[src/rtl/nrs_reg_ctrl.sv]
// Fill/serve sequencer for the NRS bit register: loads WIDTH_REG Gold bits, then hands the
// mapper one (1r, 1i, 2r, 2i) address set per handshake.
module nrs_reg_ctrl #(
  parameter int unsigned WIDTH_REG = 16,
  parameter int unsigned LINES     = $clog2(WIDTH_REG),
  parameter int unsigned PAIRS     = WIDTH_REG / 4,
  parameter int unsigned PAIR_W    = (PAIRS > 1) ? $clog2(PAIRS) : 1
) (
  input  logic              clk,
  input  logic              rst,
  input  logic              start,
  input  logic              gold_valid,
  output logic              gold_ready,
  output logic              wr_en,
  output logic [LINES-1:0]  wr_addr,
  output logic              nrs_valid,
  input  logic              map_ready,
  output logic [LINES-1:0]  rd_addr_1r,
  output logic [LINES-1:0]  rd_addr_1i,
  output logic [LINES-1:0]  rd_addr_2r,
  output logic [LINES-1:0]  rd_addr_2i,
  output logic [PAIR_W-1:0] pair_idx,
  output logic              busy,
  output logic              block_done
);

  typedef enum logic [1:0] {StIdle, StFill, StServe} state_e;

  localparam logic [LINES-1:0]  LastBit  = LINES'(WIDTH_REG - 1);
  localparam logic [PAIR_W-1:0] LastPair = PAIR_W'(PAIRS - 1);

  state_e              state_q, state_d;
  logic [LINES-1:0]    fill_cnt_q, fill_cnt_d;
  logic [PAIR_W-1:0]   pair_cnt_q, pair_cnt_d;
  logic                pending_q, pending_d;
  logic                block_done_q, block_done_d;
  logic [LINES-1:0]    rd_base;

  always_comb begin
    state_d      = state_q;
    fill_cnt_d   = fill_cnt_q;
    pair_cnt_d   = pair_cnt_q;
    pending_d    = pending_q;
    block_done_d = 1'b0;
    gold_ready   = 1'b0;
    wr_en        = 1'b0;
    nrs_valid    = 1'b0;
    unique case (state_q)
      StIdle: begin
        if (start) begin
          state_d    = StFill;
          fill_cnt_d = '0;
        end
      end
      StFill: begin
        gold_ready = 1'b1;
        wr_en      = gold_valid;
        if (gold_valid) begin
          if (fill_cnt_q == LastBit) begin
            fill_cnt_d = '0;
            pair_cnt_d = '0;
            state_d    = StServe;
          end else begin
            fill_cnt_d = fill_cnt_q + LINES'(1);
          end
        end
      end
      StServe: begin
        nrs_valid = 1'b1;
        if (start) begin
          pending_d = 1'b1;
        end
        if (map_ready) begin
          if (pair_cnt_q == LastPair) begin
            pair_cnt_d   = '0;
            block_done_d = 1'b1;
            // A start landing on the final handshake counts as pending too.
            if (pending_q || start) begin
              pending_d  = 1'b0;
              fill_cnt_d = '0;
              state_d    = StFill;
            end else begin
              state_d = StIdle;
            end
          end else begin
            pair_cnt_d = pair_cnt_q + PAIR_W'(1);
          end
        end
      end
      default: state_d = StIdle;
    endcase
  end

  always_ff @(posedge clk or negedge rst) begin
    if (!rst) begin
      state_q      <= StIdle;
      fill_cnt_q   <= '0;
      pair_cnt_q   <= '0;
      pending_q    <= 1'b0;
      block_done_q <= 1'b0;
    end else begin
      state_q      <= state_d;
      fill_cnt_q   <= fill_cnt_d;
      pair_cnt_q   <= pair_cnt_d;
      pending_q    <= pending_d;
      block_done_q <= block_done_d;
    end
  end

  assign rd_base    = LINES'({pair_cnt_q, 2'b00});
  assign rd_addr_1r = rd_base;
  assign rd_addr_1i = rd_base + LINES'(1);
  assign rd_addr_2r = rd_base + LINES'(2);
  assign rd_addr_2i = rd_base + LINES'(3);
  assign wr_addr    = fill_cnt_q;
  assign pair_idx   = pair_cnt_q;
  assign busy       = (state_q != StIdle);
  assign block_done = block_done_q;

endmodule

[config.mk]
export PLATFORM = asap7
export DESIGN_NAME = nrs_reg_ctrl
export DESIGN_NICKNAME = d
export VERILOG_FILES = /design/src/rtl/nrs_reg_ctrl.sv
export SDC_FILE = /design/constraint.sdc
export NUM_CORES = 1
export LEC_CHECK = 0
export BUFFER_PORTS_ARGS = -buffer_cell BUFx2_ASAP7_75t_R
export CORE_ASPECT_RATIO = 0.9
export CORE_MARGIN = 3
export CORE_UTILIZATION = 40
export CORNER = BC
export CTS_CLUSTER_DIAMETER = 15
export DETAILED_ROUTE_END_ITERATION = 10
export HOLD_SLACK_MARGIN = 8.0
export PLACE_DENSITY = 0.73
export SLEW_MARGIN = 0
export SYNTH_ARGS = -nofsm -noshare
export SYNTH_HDL_FRONTEND = slang
export SYNTH_SLANG_ARGS = --single-unit
[constraint.sdc]
# times in ps, capacitances in fF
create_clock -name clk -period 470 [get_ports clk]
set_input_delay 94 -clock clk [delete_from_list [all_inputs] [get_ports clk]]
set_output_delay 94 -clock clk [all_outputs]
set_load 2 [all_outputs]
==> results.toml, run 1 <==
[timing]
skew_ps = 2.15
post-route-min-period_ps = 262
relSlewSlack = 0.747
hold_viol_final = 0
drv_slew = 0
rsz0062_at_grt = "no"
finalCritPeriodShare = 0.557
tightest_slew_ps = 81.1
setup_viol = 0
hold_ws_ps = 40.4
clock.fmax_mhz = 3820
fin_tns_setup_ps = 0

[clock_network]
clockRootBuffer = "BUFx2"
cts_buffers = 3
path_clk_slew_ps = 15
clk_path_buf_depth = 2
cts_tree = "done"
cts.sinks = 10
clkLatencyLatePin_ps = 30
cts_setup_buffers = 0
cts_resized = 0
cts_hold_buf = 0
ctsHtreeMaxLevel = 1

[finish]
area_growth_syn_to_layout_pct = 22.3
fin_cells = 141
nets = 113
drive_above_1_share = 0.383
antenna_cells = 0
fin_util = 0.520

[logic_synthesis]
synthCells = 82
ys_warn_count = 1
ys_types = 31
async_flop_share = 1.00
syn_area_per_cell_um2 = 0.127
synth_area_um2 = 10.4
yosysSeqAreaShare = 0.363
ys_seq_elements = 10
ys.flop_type = "DFFASRHQNx1"

[floorplan]
initial_core_util = 0.425
io_pins = 32
die_area_um2 = 123
die_height_um = 10.8
core_um2 = 24.5
row_count = 17
die_w_um = 11.4

[route]
drtPass1Iterations = 3
drc = 0
vias_per_cell = 5.56
post_drt_wl_per_cell_um = 1.88
routed_wirelength_um = 265
vias = 784
ant_nets = 0
drt_iter0_markers = 32

[power]
p_per_area_nw_per_um2 = 15300
irDropWorstVdd_uv = 4370
total_power_uw = 196
leakage_uw = 0.00622

[place]
dp.cells = 137
gp_congestion = 0.455
io_buffers = 23
dpl.hpwl_um = 225

[worst_setup_path]
crit_type = "flip-flop to output pin"
path_max_fanout = 11
startpoint_type = "flip-flop"
cp-end-kind = "output pin"
worstPathRequired_ps = 376
crit_arrival_ps = 168

[global_routing]
grt.overflow.total = 0
grt_pass1_wl_um = 391
grt.total_usage = 0.0251
grt_pass1_vias = 693
grt_max_degree = 12

[job]
cap_viol_max_count = 0

[status]
status = "finished clean"

[worst_hold_path]
hold_class = "flip-flop to flip-flop"
## registers in the layout, indices dropped and copies added, names as in the netlist
register	cells
wr_addr	4
block_done	1
state_q	2
pair_idx	2
pending_q	1
## synth_stat cells (all sizes together), types with 2 or more instances
library cell,n,area share
NAND2,3,0.025
AO221,2,0.028
DFFASRHQN,10,0.36
AND2,3,0.025
AO21,4,0.034
AND3,4,0.035
NAND3,2,0.043
OA211,2,0.022
OA21,2,0.020
INV,12,0.054
OR3,4,0.034
BUF,18,0.14
AOI22,4,0.056
## final timing paths
kind / start / endpoint / slack [ps] / cells after the start
worst min-delay path: pending_q$_DFFE_PN0P_ / pending_q$_DFFE_PN0P_ / 40 / 1
min in group asynchronous: rst / wr_addr[3]$_DFFE_PN0P_ / 63 / 1
worst max-delay path: state_q[0]$_DFFE_PN0P_ / wr_en / 208 / 3
worst max register to register: state_q[0]$_DFFE_PN0P_ / wr_addr[1]$_DFFE_PN0P_ / 281 / 4
max in group asynchronous: rst / block_done$_DFF_PN0_ / 396 / 1
worst min register to register: pending_q$_DFFE_PN0P_ / pending_q$_DFFE_PN0P_ / 40 / 1
## cells by family after synthesis
kind of cell | Yosys count | synth area share
buffers and inverters | 30 | 0.191
AND/OR/NAND/NOR | 21 | 0.211
AO/OA/AOI/OAI | 19 | 0.226
flip-flops | 10 | 0.363
other | 2 | 0.00838
## critical path, stage by stage, from the launching register on
cell,delay (ps)
DFFASRHQNx1,75
INVx2,18
AND3x2,27
BUFx2,17
## per-layer routing
| layer | vias up | global-route usage | wire [µm] |
|---|---|---|---|
| M6 | 0 | 0 | 0 |
| M2 | 424 | 0.0494 | 93 |
| M5 | 0 | 0.0105 | 18 |
| M1 | 294 | - | - |
| M3 | 51 | 0.0410 | 109 |
| M4 | 15 | 0.0245 | 44 |
| M7 | - | 0 | 0 |
## power breakdown
part	switching, µW	internal (µW)
registers	20.3	42.6
logic	53.0	49.8
clock network	11.8	18.1
total	85.2	110
## placed cells by master, fill, tap and decap left out, types with 2 or more instances in the layout
cell / instances
AND2x2: 3
AND3x1: 3
AO21x1: 4
AO221x1: 2
AOI22x1: 4
BUFx2: 26
DFFASRHQNx1: 10
INVx1: 10
NAND2x1: 3
OA211x2: 2
OA21x2: 2
OR3x1: 4
TIEHIx1: 14
TIELOx1: 4
## final cells by class
| cell class | count | area, µm² |
|---|---|---|
| Fill cell | 136 | 11.8 |
| Multi-Input combinational cell | 40 | 4.56 |
| Sequential cell | 10 | 3.79 |
| Timing Repair Buffer | 23 | 1.68 |
| Tap cell | 34 | 0.991 |
| Tie cell | 18 | 0.787 |
| Inverter | 12 | 0.569 |
| Clock buffer | 4 | 0.394 |
## per-stage QoR
step / worst slack, ps / area [µm²]
after floorplan: 257 / 11.1
after global placement: 227 / 12.4
after detailed placement: 227 / 12.4
after CTS: 208 / 12.8
after global routing: 202 / 12.8
final: 208 / 12.8
Power figures use the tool's default switching activity.
==> inputs of run 2 (changes only) <==
ABC_AREA = 1   (was not set)
PLACE_DENSITY = 0.74   (was 0.73)
clock period = 210 ps   (was 470 ps; I/O delays follow)
==> run 2 against run 1 <==
Utilization up 1.8 points. Sequential share of layout area shrank 4.8 points. Power increased by 100%. Routed wire length up 9.1%. Global-route usage up 0.18 points. Critical path type unchanged. Largest cell class unchanged.
==> results.toml, run 2 <==
[job]
cap_viol_max_count = 0

[worst_setup_path]
crit_chain = "INVx4 > AND3x1 > BUFx2"
r2r_cells = 6
startpoint_type = "flip-flop"
cp-end-kind = "output pin"
crit_path_top_delay_cell = "DFFASRHQNx1"
cp_top_family = "flip-flops"
path_buf_inv = 2
path_max_fanout = 5
crit_type = "flip-flop to output pin"
crit_arrival_ps = 160
worstPathRequired_ps = 168
crit_cells = 3
worst_path_largest_cell_delay_ps = 67

[place]
gp_congestion = 0.474
dp.cells = 163
dpl.hpwl_um = 260
io_buffers = 23
postPlaceCellArea_um2 = 14.7

[timing]
fin_tns_setup_ps = 0
skew_ps = 1.53
hold_viol_final = 0
post-route-min-period_ps = 202
drv_slew = 0
relSlewSlack = 0.801
finalCritPeriodShare = 0.962
rsz0062_at_grt = "no"
tightest_slew_ps = 63.7
clock.fmax_mhz = 4950
setup_viol = 0

[finish]
drive_above_1_share = 0.361
register_area_um2 = 3.79
nets = 139
area_growth_syn_to_layout_pct = 22.2
layout_commonest_cell = "BUFx2"
largest_reg_flops = 4
nFillCells = 147
final_area_um2 = 15.3
antenna_cells = 0
fin_cells = 169
final_cell_mix = "26 x BUFx2, 14 x INVx1, 14 x TIEHIx1"
multiInputGateArea_um2 = 6.49

[logic_synthesis]
synthTopCellsByCount = "16 x BUFx2, 14 x INVx1, 10 x DFFASRHQNx1, 10 x NOR2x1, 10 x OAI21x1"
synthTopCellsByArea = "DFFASRHQNx1 30%, BUFx2 9.3%, OAI21x1 9.3%"
ys_warn_count = 1
synth_top_area_cell = "DFFASRHQNx1"
synth_area_um2 = 12.5
ys_seq_elements = 10
yosysSeqAreaShare = 0.304
ys.flop_type = "DFFASRHQNx1"
post-synth-top-count-cell = "BUFx2"
ys_types = 23
async_flop_share = 1.00
synthCells = 104
synth_top_area_frac = 0.304
syn_area_per_cell_um2 = 0.120

[global_routing]
grt.total_usage = 0.0269
grt_pass1_wl_um = 433
grt.overflow.total = 0
grt_pass1_vias = 812
grt_max_degree = 11

[floorplan]
die_area_um2 = 134
io_pins = 32
core_um2 = 28.3
row_count = 18
die_height_um = 11.3
die_w_um = 11.9
initial_core_util = 0.440

[power]
pwr-share-comb = 0.558
cell_internal_pwr_uw = 216
leakage_uw = 0.00836
irDropWorstVdd_uv = 13600
seq_power_share = 0.276
clock_power_share = 0.166
p_per_area_nw_per_um2 = 26100
swShare = 0.457
power.switching_uw = 182

[clock_network]
cts_tree = "done"
cts_resized = 0
cts_setup_buffers = 0
ctsHtreeMaxLevel = 1
cts_hold_buf = 0
clk_path_buf_depth = 2
clkLatencyLatePin_ps = 29
path_clk_slew_ps = 15
cts_buffers = 3
clockRootBuffer = "BUFx2"
cts.sinks = 10

[route]
vias = 873
drc = 0
post_drt_wl_per_cell_um = 1.71
ant_nets = 0
drt_iter0_markers = 5
routed_wirelength_um = 289
vias_per_cell = 5.17
drtPass1Iterations = 2

[status]
status = "finished clean"

[worst_hold_path]
hold_class = "primary input to async pin"
run 2: changes by cell type after synthesis, sizes merged, moves of 4 or more:
| cell | delta |
|---|---|
| AOI22 | -4 |
| INV | +4 |
| NAND2 | +12 |
| NOR2 | +12 |
| OAI21 | +9 |
| OR3 | -4 |
run 2: per-stage QoR:
| step | setup WS, ps | power [µW] | util | hold WS, ps |
|---|---|---|---|---|
| 3_5_place_dp | 29.6 | 334 | 0.518 | 44.8 |
| 2_1_floorplan | 37.4 | 293 | - | 25.1 |
| 4_1_cts | 1.15 | 399 | 0.532 | 11.9 |
| 3_3_place_gp | 30.8 | 332 | 0.518 | 43.8 |
| 6_report | 7.90 | 399 | 0.538 | 10.8 |
| 5_1_grt | 3.65 | 416 | 0.538 | 10.5 |
run 2: kinds of logic after synthesis:
kind of cell / count (synthesis) / share of synthesized area
AOI/OAI and AO/OA: 18 / 0.160
buffers and inverters: 33 / 0.169
other: 2 / 0.00701
xor gates and xnor gates: 1 / 0.0129
and+or+nand+nor: 40 / 0.347
DFF: 10 / 0.304
run 2: power by group through the flow:
| stage | combinational, µW | clock, µW | sequential, µW |
|---|---|---|---|
| final | 222 | 66.1 | 110 |
| after global routing | 236 | 69.5 | 111 |
| after global placement | 220 | 0 | 112 |
| after floorplan | 185 | 0 | 108 |
| after detailed placement | 221 | 0 | 113 |
| after CTS | 222 | 66.8 | 111 |
run 2: worst register-to-register path, stage delays in order (launching register included):
cell and delay (ps):
DFFASRHQNx1 67, BUFx3 26, NOR3x1 13, NOR2x1 20
NAND2x2 23, OAI21x1 14, OAI21x1 7
run 2: final cells by class:
class | count | share of cell area
inverters | 16 | 0.0526
multi-input cells | 59 | 0.425
clock buffers | 4 | 0.0258
tie cells | 18 | 0.0516
repair buffers | 26 | 0.127
flip-flops and latches | 10 | 0.249
well taps | 36 | 0.0688
run 2: worst paths after layout:
check / startpoint / to / slack [ps]
setup / recovery: state_q[0]$_DFFE_PN0P_ / wr_en / 8
hold / removal: rst / wr_addr[0]$_DFFE_PN0P_ / 11
setup reg to reg: state_q[0]$_DFFE_PN0P_ / wr_addr[3]$_DFFE_PN0P_ / 27
hold reg to reg: pair_idx[0]$_DFFE_PN0P_ / pair_idx[0]$_DFFE_PN0P_ / 44
max in group asynchronous: rst / pair_idx[1]$_DFFE_PN0P_ / 189
min in group clk: map_ready / block_done$_DFF_PN0_ / 29
run 2: layer usage:
layer | up-vias | wire [µm] | global-route usage
M6 | 0 | 0 | 0
M7 | - | 0 | 0
M5 | 0 | 24 | 0.0101
M4 | 26 | 32 | 0.0200
M2 | 446 | 83 | 0.0466
M1 | 343 | - | -
M3 | 58 | 148 | 0.0550
